This run uses the ASAP7 PDK with modified .lib files. The gates' delay, capacitance and power values were changed, so the results differ from those of the original ASAP7. The other PDK files (.lef, .gds, wire RC) are unchanged.

## src/rtl/pipeline_fetch_stage.sv

```systemverilog
// MIPS instruction-fetch stage with IF/ID register, branch/jump target
// generation, load-use hazard detection and saturating stall/flush counters.
module pipeline_fetch_stage #(
  parameter logic [31:0] RESET_PC = 32'h0000_0000,
  parameter int          CNT_W    = 16
) (
  input  logic             Clk,
  input  logic             Reset,
  output logic [31:0]      PCF,
  input  logic [31:0]      InstructionF,
  input  logic             BranchTakenD,
  input  logic             JumpD,
  input  logic             JumpRegD,
  input  logic [31:0]      JumpRegTargetD,
  input  logic             MemReadE,
  input  logic [4:0]       WriteRegE,
  output logic [31:0]      InstructionD,
  output logic [31:0]      PCPlus4D,
  output logic             ValidD,
  output logic             StallD,
  output logic             BubbleE,
  output logic [CNT_W-1:0] StallCount,
  output logic [CNT_W-1:0] FlushCount
);

  localparam logic [CNT_W-1:0] CNT_MAX = '1;

  logic [4:0]  rs, rt;
  logic [15:0] imm;
  logic [25:0] jidx;
  logic        stall, redirect;
  logic [31:0] pc_plus4, branch_target, jump_target, jr_target, redirect_target;

  assign rs   = InstructionD[25:21];
  assign rt   = InstructionD[20:16];
  assign imm  = InstructionD[15:0];
  assign jidx = InstructionD[25:0];

  // Both source fields are compared for every opcode; a false stall is harmless.
  assign stall    = ValidD & MemReadE & (WriteRegE != 5'd0) &
                    ((WriteRegE == rs) | (WriteRegE == rt));
  assign redirect = ValidD & ~stall & (JumpRegD | JumpD | BranchTakenD);
  assign StallD   = stall;
  assign BubbleE  = stall;

  assign pc_plus4      = PCF + 32'd4;
  assign branch_target = PCPlus4D + {{14{imm[15]}}, imm, 2'b00};
  assign jump_target   = {PCPlus4D[31:28], jidx, 2'b00};
  assign jr_target     = {JumpRegTargetD[31:2], 2'b00};

  always_comb begin
    redirect_target = branch_target;
    if (JumpRegD)   redirect_target = jr_target;
    else if (JumpD) redirect_target = jump_target;
  end

  always_ff @(posedge Clk) begin
    if (Reset) begin
      PCF          <= RESET_PC;
      InstructionD <= 32'd0;
      PCPlus4D     <= 32'd0;
      ValidD       <= 1'b0;
      StallCount   <= '0;
      FlushCount   <= '0;
    end else if (stall) begin
      // Redirect requests seen during a stall use stale operands and are dropped.
      if (StallCount != CNT_MAX) StallCount <= StallCount + 1'b1;
    end else if (redirect) begin
      PCF          <= redirect_target;
      InstructionD <= 32'd0;
      PCPlus4D     <= 32'd0;
      ValidD       <= 1'b0;
      if (FlushCount != CNT_MAX) FlushCount <= FlushCount + 1'b1;
    end else begin
      PCF          <= pc_plus4;
      InstructionD <= InstructionF;
      PCPlus4D     <= pc_plus4;
      ValidD       <= 1'b1;
    end
  end

endmodule

```

## config.mk

```make
export PLATFORM = asap7
export DESIGN_NAME = pipeline_fetch_stage
export DESIGN_NICKNAME = d
export VERILOG_FILES = /design/src/rtl/pipeline_fetch_stage.sv
export SDC_FILE = /design/constraint.sdc
export NUM_CORES = 1
export LEC_CHECK = 0
export BUFFER_PORTS_ARGS = -buffer_cell BUFx2_ASAP7_75t_R
export CORE_MARGIN = 1
export CORE_UTILIZATION = 63
export CORNER = TC
export CTS_BUF_LIST = BUFx4_ASAP7_75t_R
export CTS_CLUSTER_DIAMETER = 15
export CTS_CLUSTER_SIZE = 14
export DETAILED_ROUTE_END_ITERATION = 10
export PLACE_DENSITY = 0.9
export REMOVE_ABC_BUFFERS = 1
export SYNTH_ARGS = -nofsm -noshare
export SYNTH_HDL_FRONTEND = slang
export SYNTH_SLANG_ARGS = --single-unit
export TC_NLDM_LIB_FILES = /design/modified/asap7sc7p5t_AO_RVT_TT_nldm_211120.lib /design/modified/asap7sc7p5t_INVBUF_RVT_TT_nldm_220122.lib /design/modified/asap7sc7p5t_OA_RVT_TT_nldm_211120.lib /design/modified/asap7sc7p5t_SIMPLE_RVT_TT_nldm_211120.lib /design/modified/asap7sc7p5t_SEQ_RVT_TT_nldm_220123.lib
```

## constraint.sdc

```tcl
# times in ps, capacitances in fF
create_clock -name Clk -period 1280 [get_ports Clk]
set_clock_uncertainty 20 [all_clocks]
set_input_delay 128 -clock Clk [delete_from_list [all_inputs] [get_ports Clk]]
set_output_delay 128 -clock Clk [all_outputs]
set_load 1 [all_outputs]
```

## asap7_excerpts/config.mk

```make
# From asap7/config.mk (excerpt)
# A value set with ?= is a default, which the design's own settings replace.
export DONT_USE_CELLS          = *x1p*_ASAP7* *xp*_ASAP7*
export DONT_USE_CELLS          += SDF* ICG*
export IO_PLACER_H             ?= M4
export IO_PLACER_V             ?= M5
export MIN_ROUTING_LAYER       ?= M2
export MIN_CLK_ROUTING_LAYER   ?= M4
export MAX_ROUTING_LAYER       ?= M7
```

## asap7_excerpts/tech.lef

```lef
# From asap7/lef/asap7_tech_1x_201209.lef (excerpt)
LAYER M2
  TYPE ROUTING ;
  DIRECTION HORIZONTAL ;
  WIDTH 0.018 ;
  PITCH 0.045 0.036 ;
END M2
LAYER M3
  TYPE ROUTING ;
  DIRECTION VERTICAL ;
  PITCH 0.036 ;
  WIDTH 0.018 ;
END M3
LAYER M4
  TYPE ROUTING ;
  DIRECTION HORIZONTAL ;
  PITCH 0.048 ;
  WIDTH 0.024 ;
END M4
LAYER M5
  TYPE ROUTING ;
  DIRECTION VERTICAL ;
  PITCH 0.048 ;
  WIDTH 0.024 ;
END M5
LAYER M6
  TYPE ROUTING ;
  DIRECTION HORIZONTAL ;
  PITCH 0.064 ;
  WIDTH 0.032 ;
END M6
LAYER M7
  TYPE ROUTING ;
  DIRECTION VERTICAL ;
  PITCH 0.064 ;
  WIDTH 0.032 ;
  TYPE ROUTING ;
  DIRECTION VERTICAL ;
END M7
# From asap7/lef/asap7sc7p5t_28_R_1x_220121a.lef (excerpt)
SITE asap7sc7p5t
  CLASS CORE ;
  SIZE 0.054 BY 0.270 ;
END asap7sc7p5t
```

## asap7_excerpts/setRC.tcl

```tcl
# From asap7/setRC.tcl (excerpt)
# Resistance in kohm and capacitance in fF, per um of wire. Final timing uses extracted values instead.
set_layer_rc -layer M2 -resistance 4.62311E-02 -capacitance 1.84542E-01
set_layer_rc -layer M3 -resistance 3.63251E-02 -capacitance 1.53955E-01
set_layer_rc -layer M4 -resistance 2.03083E-02 -capacitance 1.89434E-01
set_layer_rc -layer M5 -resistance 1.93005E-02 -capacitance 1.71593E-01
set_layer_rc -layer M6 -resistance 1.18619E-02 -capacitance 1.76146E-01
set_layer_rc -layer M7 -resistance 1.25311E-02 -capacitance 1.47030E-01
set_wire_rc -signal -resistance 3.23151E-02 -capacitance 1.73323E-01
set_wire_rc -clock -resistance 5.13971E-02 -capacitance 1.44549E-01
```

## asap7_excerpts/modified/cells.lib

```liberty
/* modified .lib: these are not the original PDK's values */
/* Excerpt of the modified library that the flow read. Cells: for some kinds of gate, the type with
   the most total area after synthesis of the first run. Some cells of the worst setup path after
   layout of the first run are included. Delay tables are given for some arcs of that path, cut to
   the rows and columns near its slews and loads. Where several tables fit an arc's edges, the
   slowest sets its delay; tables that set no delay on this path are left out. The other tables are
   samples, cut to their first index points. All files have the units and conditions of the first.
   Everything else is left out. */
/* /design/modified/asap7sc7p5t_AO_RVT_TT_nldm_211120.lib (modified) */
library (asap7sc7p5t_AO_RVT_TT_nldm_211120) {
  delay_model : table_lookup;
  capacitive_load_unit (1,ff);
  leakage_power_unit : "1pW";
  time_unit : "1ps";
  voltage_unit : "1V";
  input_threshold_pct_fall : 50;
  input_threshold_pct_rise : 50;
  nom_voltage : 0.7;
  output_threshold_pct_fall : 50;
  output_threshold_pct_rise : 50;
  slew_lower_threshold_pct_fall : 10;
  slew_lower_threshold_pct_rise : 10;
  slew_upper_threshold_pct_fall : 90;
  slew_upper_threshold_pct_rise : 90;
  lu_table_template (delay_template_7x7_x1) {
    variable_1 : input_net_transition;
    variable_2 : total_output_net_capacitance;
  }
  cell (AO22x1_ASAP7_75t_R) {
    area : 0.13122;
    leakage_power () {
      value : 42.7732;
    }
    pin (Y) {
      direction : output;
      function : "(A1 * A2) + (B1 * B2)";
      timing () {
        related_pin : "A1";
        timing_sense : positive_unate;
        timing_type : combinational;
        cell_rise (delay_template_7x7_x1) {
          index_1 ("5, 10");
          index_2 ("0.72, 1.44");
          values ( \
            "25.3059, 29.6274", \
            "26.7316, 31.0498" \
          );
        }
      }
    }
    pin (A1) {
      direction : input;
      capacitance : 0.335957;
      rise_capacitance : 0.335957;
      fall_capacitance : 0.335462;
    }
    pin (A2) {
      direction : input;
      capacitance : 0.367718;
      rise_capacitance : 0.363833;
      fall_capacitance : 0.367718;
    }
    pin (B1) {
      direction : input;
      capacitance : 0.357239;
      rise_capacitance : 0.357239;
      fall_capacitance : 0.35243;
    }
    pin (B2) {
      direction : input;
      capacitance : 0.381098;
      rise_capacitance : 0.381098;
      fall_capacitance : 0.380915;
    }
  }
}
/* /design/modified/asap7sc7p5t_INVBUF_RVT_TT_nldm_220122.lib (modified) */
library (asap7sc7p5t_INVBUF_RVT_TT_nldm_211120) {
  lu_table_template (delay_template_7x7_x1) {
    variable_1 : input_net_transition;
    variable_2 : total_output_net_capacitance;
  }
  power_lut_template (power_template_7x7_x1) {
    variable_1 : input_transition_time;
    variable_2 : total_output_net_capacitance;
  }
  cell (BUFx2_ASAP7_75t_R) {
    area : 0.0729;
    leakage_power () {
      value : 62.756;
    }
    pin (Y) {
      direction : output;
      function : "A";
      timing () {
        related_pin : "A";
        timing_sense : positive_unate;
        timing_type : combinational;
        cell_rise (delay_template_7x7_x1) {
          index_1 ("40, 80, 160");
          index_2 ("1.44, 2.88");
          values ( \
            "41.9962, 47.1808", \
            "53.1628, 58.5018", \
            "67.868, 73.6741" \
          );
        }
      }
      internal_power () {
        related_pin : "A";
        rise_power (power_template_7x7_x1) {
          index_1 ("5, 10, 20");
          index_2 ("1.44, 2.88");
          values ( \
            "0.177269, 0.185746", \
            "0.173551, 0.181324", \
            "0.165812, 0.170775" \
          );
        }
      }
    }
    pin (A) {
      direction : input;
      capacitance : 0.400709;
      rise_capacitance : 0.400709;
      fall_capacitance : 0.400672;
    }
  }
  cell (INVx1_ASAP7_75t_R) {
    area : 0.04374;
    leakage_power () {
      value : 34.788;
    }
    pin (Y) {
      direction : output;
      function : "!A";
    }
    pin (A) {
      direction : input;
      capacitance : 0.588932;
      rise_capacitance : 0.588932;
      fall_capacitance : 0.588665;
    }
  }
  cell (INVx2_ASAP7_75t_R) {
    area : 0.05832;
    pin (Y) {
      direction : output;
      function : "!A";
      timing () {
        related_pin : "A";
        timing_sense : negative_unate;
        timing_type : combinational;
        cell_rise (delay_template_7x7_x1) {
          index_1 ("80, 160");
          index_2 ("11.52, 23.04, 46.08");
          values ( \
            "51.7142, 74.379, 117.951", \
            "71.1186, 101.48, 147.594" \
          );
        }
      }
    }
    pin (A) {
      direction : input;
      capacitance : 1.13317;
      rise_capacitance : 1.13317;
      fall_capacitance : 1.13203;
    }
  }
}
/* /design/modified/asap7sc7p5t_OA_RVT_TT_nldm_211120.lib (modified) */
library (asap7sc7p5t_OA_RVT_TT_nldm_211120) {
  lu_table_template (delay_template_7x7_x1) {
    variable_1 : input_net_transition;
    variable_2 : total_output_net_capacitance;
  }
  cell (OA21x2_ASAP7_75t_R) {
    area : 0.10206;
    leakage_power () {
      value : 112.028;
    }
    pin (Y) {
      direction : output;
      function : "(A1 * B) + (A2 * B)";
    }
    pin (A1) {
      direction : input;
      capacitance : 0.432654;
      rise_capacitance : 0.426773;
      fall_capacitance : 0.432654;
    }
    pin (A2) {
      direction : input;
      capacitance : 0.456215;
      rise_capacitance : 0.455461;
      fall_capacitance : 0.456215;
    }
    pin (B) {
      direction : input;
      capacitance : 0.44667;
      rise_capacitance : 0.44667;
      fall_capacitance : 0.440787;
    }
  }
  cell (OAI21x1_ASAP7_75t_R) {
    area : 0.11664;
    pin (Y) {
      direction : output;
      function : "(!A1 * !A2) + (!B)";
      timing () {
        related_pin : "A1";
        timing_sense : negative_unate;
        timing_type : combinational;
        cell_fall (delay_template_7x7_x1) {
          index_1 ("10, 20, 40");
          index_2 ("5.76, 11.52, 23.04");
          values ( \
            "24.7986, 42.1509, 76.7923", \
            "27.3852, 44.7636, 79.4431", \
            "32.3166, 49.8508, 84.5318" \
          );
        }
      }
    }
    pin (A1) {
      direction : input;
      capacitance : 0.867672;
      rise_capacitance : 0.867672;
      fall_capacitance : 0.855699;
    }
    pin (A2) {
      direction : input;
      capacitance : 0.742948;
      rise_capacitance : 0.742948;
      fall_capacitance : 0.742889;
    }
    pin (B) {
      direction : input;
      capacitance : 0.975538;
      rise_capacitance : 0.973869;
      fall_capacitance : 0.975538;
    }
  }
}
/* /design/modified/asap7sc7p5t_SIMPLE_RVT_TT_nldm_211120.lib (modified) */
library (asap7sc7p5t_SIMPLE_RVT_TT_nldm_211120) {
  lu_table_template (delay_template_7x7_x1) {
    variable_1 : input_net_transition;
    variable_2 : total_output_net_capacitance;
  }
  power_lut_template (power_template_7x7_x1) {
    variable_1 : input_transition_time;
    variable_2 : total_output_net_capacitance;
  }
  cell (AND2x2_ASAP7_75t_R) {
    area : 0.08748;
    leakage_power () {
      value : 88.3737;
    }
    pin (Y) {
      direction : output;
      function : "(A * B)";
    }
    pin (A) {
      direction : input;
      capacitance : 0.347995;
      rise_capacitance : 0.347995;
      fall_capacitance : 0.338474;
    }
    pin (B) {
      direction : input;
      capacitance : 0.378952;
      rise_capacitance : 0.378738;
      fall_capacitance : 0.378952;
    }
  }
  cell (AND5x1_ASAP7_75t_R) {
    area : 0.11664;
    pin (Y) {
      direction : output;
      function : "(A * B * C * D * E)";
      timing () {
        related_pin : "E";
        timing_sense : positive_unate;
        timing_type : combinational;
        cell_rise (delay_template_7x7_x1) {
          index_1 ("5, 10, 20");
          index_2 ("5.76, 11.52, 23.04");
          values ( \
            "89.745, 124.599, 192.188", \
            "91.193, 126.036, 193.631", \
            "93.5484, 128.38, 195.962" \
          );
        }
      }
    }
    pin (A) {
      direction : input;
      capacitance : 0.371127;
      rise_capacitance : 0.369751;
      fall_capacitance : 0.371127;
    }
    pin (B) {
      direction : input;
      capacitance : 0.336717;
      rise_capacitance : 0.336717;
      fall_capacitance : 0.329026;
    }
    pin (C) {
      direction : input;
      capacitance : 0.336048;
      rise_capacitance : 0.336048;
      fall_capacitance : 0.327518;
    }
    pin (D) {
      direction : input;
      capacitance : 0.337085;
      rise_capacitance : 0.337085;
      fall_capacitance : 0.327792;
    }
    pin (E) {
      direction : input;
      capacitance : 0.363617;
      rise_capacitance : 0.363617;
      fall_capacitance : 0.353603;
    }
  }
  cell (MAJx2_ASAP7_75t_R) {
    area : 0.13122;
    leakage_power () {
      value : 116.018;
    }
    pin (Y) {
      direction : output;
      function : "(A * B) + (A * C) + (B * C)";
      timing () {
        related_pin : "A";
        timing_sense : positive_unate;
        timing_type : combinational;
        cell_rise (delay_template_7x7_x1) {
          index_1 ("5, 10, 20");
          index_2 ("1.44, 2.88, 5.76");
          values ( \
            "19.8439, 23.3652, 29.344", \
            "21.1947, 24.709, 30.6875", \
            "24.1568, 27.6573, 33.6351" \
          );
        }
      }
    }
    pin (A) {
      direction : input;
      capacitance : 0.478094;
      rise_capacitance : 0.477803;
      fall_capacitance : 0.478094;
    }
    pin (B) {
      direction : input;
      capacitance : 0.902168;
      rise_capacitance : 0.895016;
      fall_capacitance : 0.902168;
    }
    pin (C) {
      direction : input;
      capacitance : 0.767208;
      rise_capacitance : 0.767208;
      fall_capacitance : 0.766542;
    }
  }
  cell (NAND2x1_ASAP7_75t_R) {
    area : 0.08748;
    leakage_power () {
      value : 43.793;
    }
    pin (Y) {
      direction : output;
      function : "(!A) + (!B)";
      timing () {
        related_pin : "A";
        timing_sense : negative_unate;
        timing_type : combinational;
        cell_rise (delay_template_7x7_x1) {
          index_1 ("5, 10, 20");
          index_2 ("0.72, 1.44, 2.88");
          values ( \
            "15.877, 20.4122, 29.2579", \
            "18.5015, 23.1856, 32.0018", \
            "24.0986, 28.6944, 37.6198" \
          );
        }
      }
    }
    pin (A) {
      direction : input;
      capacitance : 0.950576;
      rise_capacitance : 0.950576;
      fall_capacitance : 0.915812;
    }
    pin (B) {
      direction : input;
      capacitance : 0.950718;
      rise_capacitance : 0.949289;
      fall_capacitance : 0.950718;
    }
  }
  cell (NOR2x1_ASAP7_75t_R) {
    area : 0.08748;
    leakage_power () {
      value : 61.5471;
    }
    pin (Y) {
      direction : output;
      function : "(!A * !B)";
      timing () {
        related_pin : "A";
        timing_sense : negative_unate;
        timing_type : combinational;
        cell_rise (delay_template_7x7_x1) {
          index_1 ("5, 10");
          index_2 ("0.72, 1.44, 2.88");
          values ( \
            "14.1491, 18.4264, 26.8526", \
            "16.4414, 20.7524, 29.2225" \
          );
        }
      }
    }
    pin (A) {
      direction : input;
      capacitance : 0.89121;
      rise_capacitance : 0.857731;
      fall_capacitance : 0.89121;
    }
    pin (B) {
      direction : input;
      capacitance : 0.90529;
      rise_capacitance : 0.90529;
      fall_capacitance : 0.903092;
    }
  }
  cell (OR3x1_ASAP7_75t_R) {
    area : 0.08748;
    leakage_power () {
      value : 76.0656;
    }
    pin (Y) {
      direction : output;
      function : "(A) + (B) + (C)";
      timing () {
        related_pin : "A";
        timing_sense : positive_unate;
        timing_type : combinational;
        cell_rise (delay_template_7x7_x1) {
          index_1 ("5, 10");
          index_2 ("0.72, 1.44");
          values ( \
            "13.8369, 17.0196", \
            "15.5796, 18.7563" \
          );
        }
      }
    }
    pin (A) {
      direction : input;
      capacitance : 0.538273;
      rise_capacitance : 0.538273;
      fall_capacitance : 0.536365;
    }
    pin (B) {
      direction : input;
      capacitance : 0.503286;
      rise_capacitance : 0.492986;
      fall_capacitance : 0.503286;
    }
    pin (C) {
      direction : input;
      capacitance : 0.503547;
      rise_capacitance : 0.492285;
      fall_capacitance : 0.503547;
    }
  }
  cell (XNOR2x2_ASAP7_75t_R) {
    area : 0.16038;
    leakage_power () {
      value : 141.922;
    }
    pin (Y) {
      direction : output;
      function : "(A * B) + (!A * !B)";
      internal_power () {
        related_pin : "B";
        when : "!A";
        rise_power (power_template_7x7_x1) {
          index_1 ("5, 10");
          index_2 ("1.44, 2.88, 5.76");
          values ( \
            "0.523969, 0.532356, 0.540597", \
            "0.519733, 0.527772, 0.535712" \
          );
        }
      }
    }
    pin (A) {
      direction : input;
      capacitance : 0.690585;
      rise_capacitance : 0.687559;
      fall_capacitance : 0.690585;
    }
    pin (B) {
      direction : input;
      capacitance : 0.667647;
      rise_capacitance : 0.667647;
      fall_capacitance : 0.593397;
    }
  }
  cell (XOR2x2_ASAP7_75t_R) {
    area : 0.16038;
    pin (Y) {
      direction : output;
      function : "(A * !B) + (!A * B)";
      timing () {
        related_pin : "A";
        timing_sense : negative_unate;
        timing_type : combinational;
        when : "B";
        cell_rise (delay_template_7x7_x1) {
          index_1 ("10, 20, 40");
          index_2 ("1.44, 2.88");
          values ( \
            "54.7529, 60.9169", \
            "60.0276, 66.1258", \
            "68.4215, 74.5806" \
          );
        }
      }
    }
    pin (A) {
      direction : input;
      capacitance : 0.653794;
      rise_capacitance : 0.595794;
      fall_capacitance : 0.653794;
    }
    pin (B) {
      direction : input;
      capacitance : 0.690142;
      rise_capacitance : 0.690142;
      fall_capacitance : 0.684679;
    }
  }
}
/* /design/modified/asap7sc7p5t_SEQ_RVT_TT_nldm_220123.lib (modified) */
library (asap7sc7p5t_SEQ_RVT_TT_nldm_220123) {
  lu_table_template (delay_template_7x7) {
    variable_1 : input_net_transition;
    variable_2 : total_output_net_capacitance;
  }
  power_lut_template (passive_power_template_7x1) {
    variable_1 : input_transition_time;
  }
  cell (DFFHQNx1_ASAP7_75t_R) {
    area : 0.2916;
    leakage_power () {
      value : 103.382;
    }
    pin (QN) {
      direction : output;
      function : "IQN";
      timing () {
        related_pin : "CLK";
        timing_sense : non_unate;
        timing_type : rising_edge;
        cell_fall (delay_template_7x7) {
          index_1 ("10, 20, 40");
          index_2 ("1.44, 2.88, 5.76");
          values ( \
            "48.7008, 56.4353, 67.9921", \
            "51.7446, 59.4775, 71.0372", \
            "56.9801, 64.7114, 76.273" \
          );
        }
      }
    }
    pin (CLK) {
      direction : input;
      capacitance : 0.455747;
      rise_capacitance : 0.455488;
      fall_capacitance : 0.455747;
      internal_power () {
        when : "(!D * !QN)";
        fall_power (passive_power_template_7x1) {
          index_1 ("5, 10, 20");
          values ( \
            "0.757465, 0.752935, 0.745148" \
          );
        }
      }
    }
    pin (D) {
      direction : input;
      capacitance : 0.536469;
      rise_capacitance : 0.536469;
      fall_capacitance : 0.533478;
    }
    ff (IQN,IQNN) {
      clocked_on : "CLK";
      next_state : "!D";
    }
  }
}
```

(results with the modified .lib)
======== The excerpt's cells in the synthesized netlist of the first run ========
instances and area
  cell type                      count  total area (um^2)
  DFFHQNx1                       129    37.616
  BUFx2                          125    9.112
  XNOR2x2                        56     8.981
  AND2x2                         99     8.661
  INVx1                          144    6.299
  OA21x2                         61     6.226
  AO22x1                         45     5.905
  OR3x1                          59     5.161
  OAI21x1                        44     5.132
  XOR2x2                         27     4.330
  NAND2x1                        45     3.937
  NOR2x1                         40     3.499
  AND5x1                         6      0.700
  MAJx2                          3      0.394
  types not in the excerpt (25)  313    35.298
  total                          1,196  141.251

======== Slew, load and delay along the final worst setup path of the first run ========
Extracted parasitics: loads include the wires, and delays are computed at the effective capacitance, not at the whole load.
start of the path
  path type ............................... register to output
  clock arrival at the launching flip-flop .. 115.5 ps
arc by arc
  cell type  arc        edges         input wire delay (ps)  input transition (ps)  fanout  load capacitance (fF)  cell delay (ps)  output arrival (ps)
  DFFHQNx1   CLK to QN  rise to fall  0.0                    36.0                   3       2.26                   60.2             175.7
  XOR2x2     A to Y     fall to rise  0.2                    29.2                   1       0.45                   59.7             235.6
  AND5x1     E to Y     rise to rise  0.0                    13.9                   1       0.91                   62.8             298.4
  OAI21x1    A1 to Y    rise to fall  0.0                    26.5                   19      16.09                  55.7             354.2
  INVx2      A to Y     fall to rise  4.2                    120.2                  28      18.83                  74.6             433.0
  BUFx6f     A to Y     rise to rise  1.2                    110.6                  47      30.24                  75.3             509.4
  BUFx2      A to Y     rise to rise  19.7                   102.5                  1       1.28                   56.7             585.8
end of the path
  arrival ................................. 585.9 ps
  required time ........................... 1,132.0 ps
  setup slack ............................. 546.1 ps

(results with the modified .lib)
==> impl_metrics.ini, run 1 <==
[critical_path]
cp_data_arrival_time_ps = 586
worstPathRequired_ps = 1132
startpoint = InstructionD[22]$_SDFFE_PP0N_
startpoint_type = register
worstReg2RegStart = InstructionD[22]$_SDFFE_PP0N_
timing.critical_path.fanout_max = 47
crit_type = register to primary output
critPathCaptureType = primary output

[drt]
wl_mm = 3.250
m4WireLength_um = 437
routed-wl-m3_mm = 1.575
detail-route-antenna-nets = 0
drc_errors = 0
wl_per_cell_um = 2.290
vias = 11320
detailedRoute.firstPassIterationCount = 4
route.layer.m2.wl_mm = 1.142
drtIter0Drc = 230
routed_via_density = 7.977

[hold_path]
worstHoldStart = JumpRegTargetD[25]
worstHoldPathType = input port to register

[logic_synthesis]
synth.top_cell.area_share_pct = 26.63
post_synth_main_area_contributors = DFFHQNx1_ASAP7_75t_R, BUFx2_ASAP7_75t_R, XNOR2x2_ASAP7_75t_R
synth-seq-cells = 129
synth_ff_type = DFFHQNx1_ASAP7_75t_R
synth_warnings = 1
yosys.cell_types.count = 39
most_frequent_cell_after_synthesis = INVx1_ASAP7_75t_R
netlist_instances = 1196
post_synth.cell_area_avg_um2 = 0.1181
mappedNetlistArea_um2 = 141.3
synth.top_cells.by_count = INVx1_ASAP7_75t_R, DFFHQNx1_ASAP7_75t_R, BUFx2_ASAP7_75t_R, AND2x2_ASAP7_75t_R, OA21x2_ASAP7_75t_R
synth_top_cell_by_area = DFFHQNx1_ASAP7_75t_R
ys_async_sr_fraction_pct = 0
ys_seq_area_share_pct = 26.63

[cells_and_area]
layout.nets = 1373
final_layout_size_suffix_gt1_share_pct = 43.32
number_of_antenna_repair_diodes = 0
areaGrowthSynthToFinish_pct = 9.063

[floorplan]
floorplan.die.width_um = 16.97
fp.coreArea_um2 = 221.3
design.die.area_um2 = 288.1
io_pins = 206
floorplan.die.height_um = 16.97
effective_utilization_at_floorplan_pct = 63.82
placement_rows = 55

[outcome]
run_status = completed

[global_route]
grt.total_usage_pct = 13.50
grt_overflow_total = 0
grt_pass1_wl_mm = 5.003
grt_max_degree = 112
vias_in_the_first_global_route = 10400

[clock_tree]
maximum_number_of_buffers_from_clock_root_to_sink = 2
tritoncts = done
post-cts-setup-buffer-count = 0
cts.root.buffer_cell = BUFx4_ASAP7_75t_R
source_to_sink_clock_delay_at_the_later_pin_of_the_worst_skew_pair_ps = 118
clk_pin_slew_worst_paths_ps = 38
tritoncts.num_buffers = 17
post_cts_resize_count = 0
ctsHoldBuffers = 0
cts.htree.levels = 4
cts_sinks = 129

[power]
power-per-cell-area_nw_per_um2 = 2109
peakVddDrop_v = 0.0007932
power_leakage_nw = 79.26
post-layout-total-power_uw = 324.8

[timing]
final_critical_path_required_period_ps = 733.9
achievable-frequency_mhz = 1363
relSlewSlack_pct = 29.57
report.final.setup_viol = 0
worst_hold_slack_ps = 29.73
finalHoldViolations = 0
final_slew_viol_count = 0
final.period_utilization_pct = 57.33
rsz0062_at_grt = no
max_slew.worst_pin.slew_ps = 225.4
fin_setup_tns_ps = 0

[placement]
number_of_port_buffers = 203
gpl.final_weighted_congestion = 0.5735
place.detailed.hpwl_mm = 2.349

[flow_run]
max_cap_viol_count = 0
[logic make-up after synthesis]
kind of cell,count (synthesis),share of synthesized area [%]
flip-flops,129,26.63
AO/OA/AOI/OAI,316,26.51
XOR/XNOR,84,9.548
adder cells (fa/ha/maj),4,0.4232
AND/OR/NAND/NOR,390,25.57
buffers and inverters,273,11.32
[sequential cells by signal, indices dropped and copies added, names as in the netlist]
| signal | count |
|---|---|
| StallCount | 16 |
| FlushCount | 16 |
| InstructionD | 32 |
| PCPlus4D | 32 |
| ValidD | 1 |
| PCF | 32 |
[power by group]
part / internal [mW] / switching [mW] / leakage (nW)
sequential: 0.165 / 0.00712 / 12.9
combinational: 0.0440 / 0.0279 / 64.3
clock: 0.0301 / 0.0504 / 2.06
total: 0.239 / 0.0855 / 79.3
[per-layer routing]
| layer | track usage [%] | up-vias | part of all wire, % |
|---|---|---|---|
| M3 | 27.77 | 852 | 48 |
| M6 | 0 | 0 | 0 |
| M7 | 0 | - | 0 |
| M1 | - | 4296 | - |
| M4 | 4.235 | 123 | 13 |
| M2 | 30.50 | 6049 | 35 |
| M5 | 3.077 | 0 | 2.9 |
[layout make-up]
type	instances	area [um^2]
clock inverter	14	1.560
multi-input combinational	794	87.64
inverter	144	6.328
fill	1164	67.27
clock buffer	17	1.735
sequential	129	37.62
timing repair buffer	211	15.97
tap	110	3.208
[metrics by stage]
stage	worst slack [ps]	utilization (%)	instances	instance area, um^2
2_1_floorplan	527.2	-	1067	131.6
3_3_place_gp	548.2	68.12	1388	150.8
3_5_place_dp	544.2	68.12	1388	150.8
4_1_cts	553.0	69.60	1419	154.1
5_1_grt	521.9	69.60	1419	154.1
6_report	546.1	69.60	1419	154.1
[cells in the final DEF, fill, tap and decap left out, types with 9 or more instances in the layout]
cell                  Yosys  final
OAI21x1_ASAP7_75t_R      44     44
AO32x1_ASAP7_75t_R       18     18
BUFx2_ASAP7_75t_R       125    203
AND3x1_ASAP7_75t_R       37     37
DFFHQNx1_ASAP7_75t_R    129    129
NAND2x1_ASAP7_75t_R      45     45
AO21x1_ASAP7_75t_R       58     58
INVx1_ASAP7_75t_R       144    142
OR2x2_ASAP7_75t_R        27     27
OR3x1_ASAP7_75t_R        59     59
AND2x2_ASAP7_75t_R       99     99
OA211x2_ASAP7_75t_R      31     31
AOI211x1_ASAP7_75t_R      9      9
XOR2x2_ASAP7_75t_R       27     27
NOR2x1_ASAP7_75t_R       40     40
BUFx4_ASAP7_75t_R         0     17
AND4x1_ASAP7_75t_R       21     21
OR5x1_ASAP7_75t_R        20     20
OR4x1_ASAP7_75t_R        29     29
AOI21x1_ASAP7_75t_R      14     14
XNOR2x2_ASAP7_75t_R      56     56
AO22x1_ASAP7_75t_R       45     45
OA21x2_ASAP7_75t_R       61     61
[critical path: stages, from the launching register on]
cell                  delay (ps)
DFFHQNx1_ASAP7_75t_R          60
XOR2x2_ASAP7_75t_R            60
AND5x1_ASAP7_75t_R            63
OAI21x1_ASAP7_75t_R           56
INVx2_ASAP7_75t_R             75
BUFx6f_ASAP7_75t_R            75
BUFx2_ASAP7_75t_R             57
[worst paths after layout]
| check | endpoint | slack, ps | cells past startpoint |
|---|---|---|---|
| hold reg to reg | FlushCount[15]$_SDFFE_PP0P_ | 36 | 1 |
| setup / recovery | BubbleE | 546 | 6 |
| hold / removal | PCF[25]$_SDFFE_PP0N_ | 30 | 2 |
| setup reg to reg | PCF[17]$_SDFFE_PP0N_ | 631 | 9 |
No activity file was read; power rests on OpenSTA's default activity.
==> inputs of run 2 (changes only) <==
--- a/config.mk
+++ b/config.mk
@@ -7,13 +7,13 @@
 export LEC_CHECK = 0
 export BUFFER_PORTS_ARGS = -buffer_cell BUFx2_ASAP7_75t_R
 export CORE_MARGIN = 1
-export CORE_UTILIZATION = 63
+export CORE_UTILIZATION = 58
 export CORNER = TC
 export CTS_BUF_LIST = BUFx4_ASAP7_75t_R
 export CTS_CLUSTER_DIAMETER = 15
 export CTS_CLUSTER_SIZE = 14
 export DETAILED_ROUTE_END_ITERATION = 10
-export PLACE_DENSITY = 0.9
+export PLACE_DENSITY = 0.84
 export REMOVE_ABC_BUFFERS = 1
 export SYNTH_ARGS = -nofsm -noshare
 export SYNTH_HDL_FRONTEND = slang
==> constraint.sdc (replaced) <==
# times in ps, capacitances in fF
create_clock -name Clk -period 708 [get_ports Clk]
set_clock_uncertainty 20 [all_clocks]
set_input_delay 70.8 -clock Clk [delete_from_list [all_inputs] [get_ports Clk]]
set_output_delay 70.8 -clock Clk [all_outputs]
set_load 1 [all_outputs]
(results with the modified .lib)
==> run 2 against run 1 <==
Against the previous run:
- core utilization is 3.1 points lower
- global-route usage is 0.63 points lower
- clock power is 81% higher
- non-clock buffer count is 62 higher
- hold slack worse by 22 ps
- clock-buffer cell count stayed put
- critical path depth is 1 higher
- final cell count is 4.7% higher
- power is 83% higher
- setup slack worse by 460 ps
- critical endpoint unchanged
==> impl_metrics.ini, run 2 (same netlist as run 1, synthesis figures left out) <==
[critical_path]
timing.critical_path.fanout_max = 41
reg2regPathDepth = 8
worst_r2r_endpoint = PCF[29]$_SDFFE_PP0N_
regToRegSetupSlack_ps = 163
cp_data_arrival_time_ps = 531
crit_type = register to primary output
worstPathRequired_ps = 617
worstReg2RegStart = PCF[5]$_SDFFE_PP0N_
critPathCaptureType = primary output
startpoint = InstructionD[22]$_SDFFE_PP0N_
startpoint_type = register

[floorplan]
io_pins = 206
design.die.area_um2 = 309.9
placement_rows = 57
effective_utilization_at_floorplan_pct = 59.02
fp.coreArea_um2 = 239.3
floorplan.die.height_um = 17.61
floorplan.die.width_um = 17.61

[timing]
report.final.setup_viol = 0
finalHoldViolations = 0
fin_setup_tns_ps = 0
final_slew_viol_count = 0
relSlewSlack_pct = 37.77
final_critical_path_required_period_ps = 621.7
final.period_utilization_pct = 87.81
rsz0062_at_grt = no
achievable-frequency_mhz = 1609
max_slew.worst_pin.slew_ps = 199.1

[drt]
detail-route-antenna-nets = 0
drtIter0Drc = 213
wl_per_cell_um = 2.249
drc_errors = 0
vias = 11510
route.layer.m2.wl_mm = 1.190
routed-wl-m3_mm = 1.621
routed_via_density = 7.751
detailedRoute.firstPassIterationCount = 4
m4WireLength_um = 403
wl_mm = 3.340

[cells_and_area]
fillers = 1297
most_frequent_cells_in_the_layout = BUFx2_ASAP7_75t_R, INVx1_ASAP7_75t_R, DFFHQNx1_ASAP7_75t_R
number_of_antenna_repair_diodes = 0
final_layout_size_suffix_gt1_share_pct = 45.88
layout.area.seq_um2 = 37.62
areaGrowthSynthToFinish_pct = 12.62
reg_top3 = InstructionD: 32 flops, PCF: 32 flops, PCPlus4D: 32 flops
layout.nets = 1435
final_core_util_pct = 66.47
layout_commonest_cell = BUFx2_ASAP7_75t_R
multiInputGateArea_um2 = 87.64

[global_route]
vias_in_the_first_global_route = 10500
grt_overflow_total = 0
grt_pass1_wl_mm = 5.102
grt.total_usage_pct = 12.87
grt_max_degree = 112

[hold_path]
hold_path_depth = 5
worstHoldPathType = input port to register
worstHoldStart = JumpRegTargetD[31]
timing.hold.worst_endpoint = PCF[31]$_SDFFE_PP0N_

[power]
power-per-cell-area_nw_per_um2 = 3735
power_leakage_nw = 81.46
peakVddDrop_v = 0.001550

[clock_tree]
maximum_number_of_buffers_from_clock_root_to_sink = 2
ctsHoldBuffers = 54
clk_pin_slew_worst_paths_ps = 38
cts.htree.levels = 4
post-cts-setup-buffer-count = 0
tritoncts = done
cts_sinks = 129
cts.root.buffer_cell = BUFx4_ASAP7_75t_R
tritoncts.num_buffers = 17
source_to_sink_clock_delay_at_the_later_pin_of_the_worst_skew_pair_ps = 118
post_cts_resize_count = 0

[flow_run]
max_cap_viol_count = 0

[placement]
place.detailed.hpwl_mm = 2.369
gpl.final_weighted_congestion = 0.5721
number_of_port_buffers = 203

[outcome]
run_status = completed
-- run 2: cell types whose count changed in the layout (fill, tap and decap cells not counted), sizes merged --
cell and delta:
BUF +62, INV -1, CKINVDC +1
-- run 2: cell type report --
class | instances | share of cell area [%]
multi-input cells | 794 | 55.09
flip-flops and latches | 129 | 23.65
repair buffers | 273 | 13.01
inverters | 144 | 3.978
well taps | 114 | 2.090
clock buffers | 17 | 1.091
clock inverters | 14 | 1.091
-- run 2: how the worst max path moves through the flow --
stage / endpoint / slack [ps]
detailed placement: PCF[29]$_SDFFE_PP0N_ / 127
global placement: PCF[13]$_SDFFE_PP0N_ / 132
finish: BubbleE / 86
global route: BubbleE / 69
floorplan: FlushCount[6]$_SDFFE_PP0P_ / 12
CTS: BubbleE / 85
-- run 2: layer usage --
metal  vias to the layer above  part of all wire (%)  track usage, %
M7                           -                     0               0
M6                           0                     0               0
M5                           0                   3.7           3.677
M4                         138                    12           3.720
M3                         853                    49           26.47
M2                        6099                    36           28.77
M1                        4420                     -               -
-- run 2: where the power goes --
group          internal (mW)  switching, mW  total (mW)
clock network         0.0545         0.0918       0.146
logic                 0.0843         0.0521       0.136
registers              0.299         0.0128       0.311
total                  0.437          0.157       0.594
-- run 2: worst max-delay path, cell delays in order, from the launching register on --
cell,delay [ps]
DFFHQNx1_ASAP7_75t_R,61
XOR2x2_ASAP7_75t_R,60
AND5x1_ASAP7_75t_R,63
OAI21x1_ASAP7_75t_R,16
BUFx6f_ASAP7_75t_R,53
INVx2_ASAP7_75t_R,32
BUFx6f_ASAP7_75t_R,54
BUFx2_ASAP7_75t_R,53
-- run 2: stage by stage --
step / setup WS (ps) / power [mW] / std cells / hold WS (ps) / instance area [um^2]
3_3_place_gp: 131.6 / 0.4534 / 1395 / 36.66 / 151.3
2_1_floorplan: 12.39 / 0.4204 / 1067 / 33.80 / 131.6
6_report: 86.33 / 0.5942 / 1485 / 7.499 / 159.1
5_1_grt: 69.06 / 0.6084 / 1485 / 0.7260 / 159.1
4_1_cts: 85.16 / 0.5932 / 1480 / 0.1004 / 158.7
3_5_place_dp: 126.8 / 0.4547 / 1395 / 37.95 / 151.3
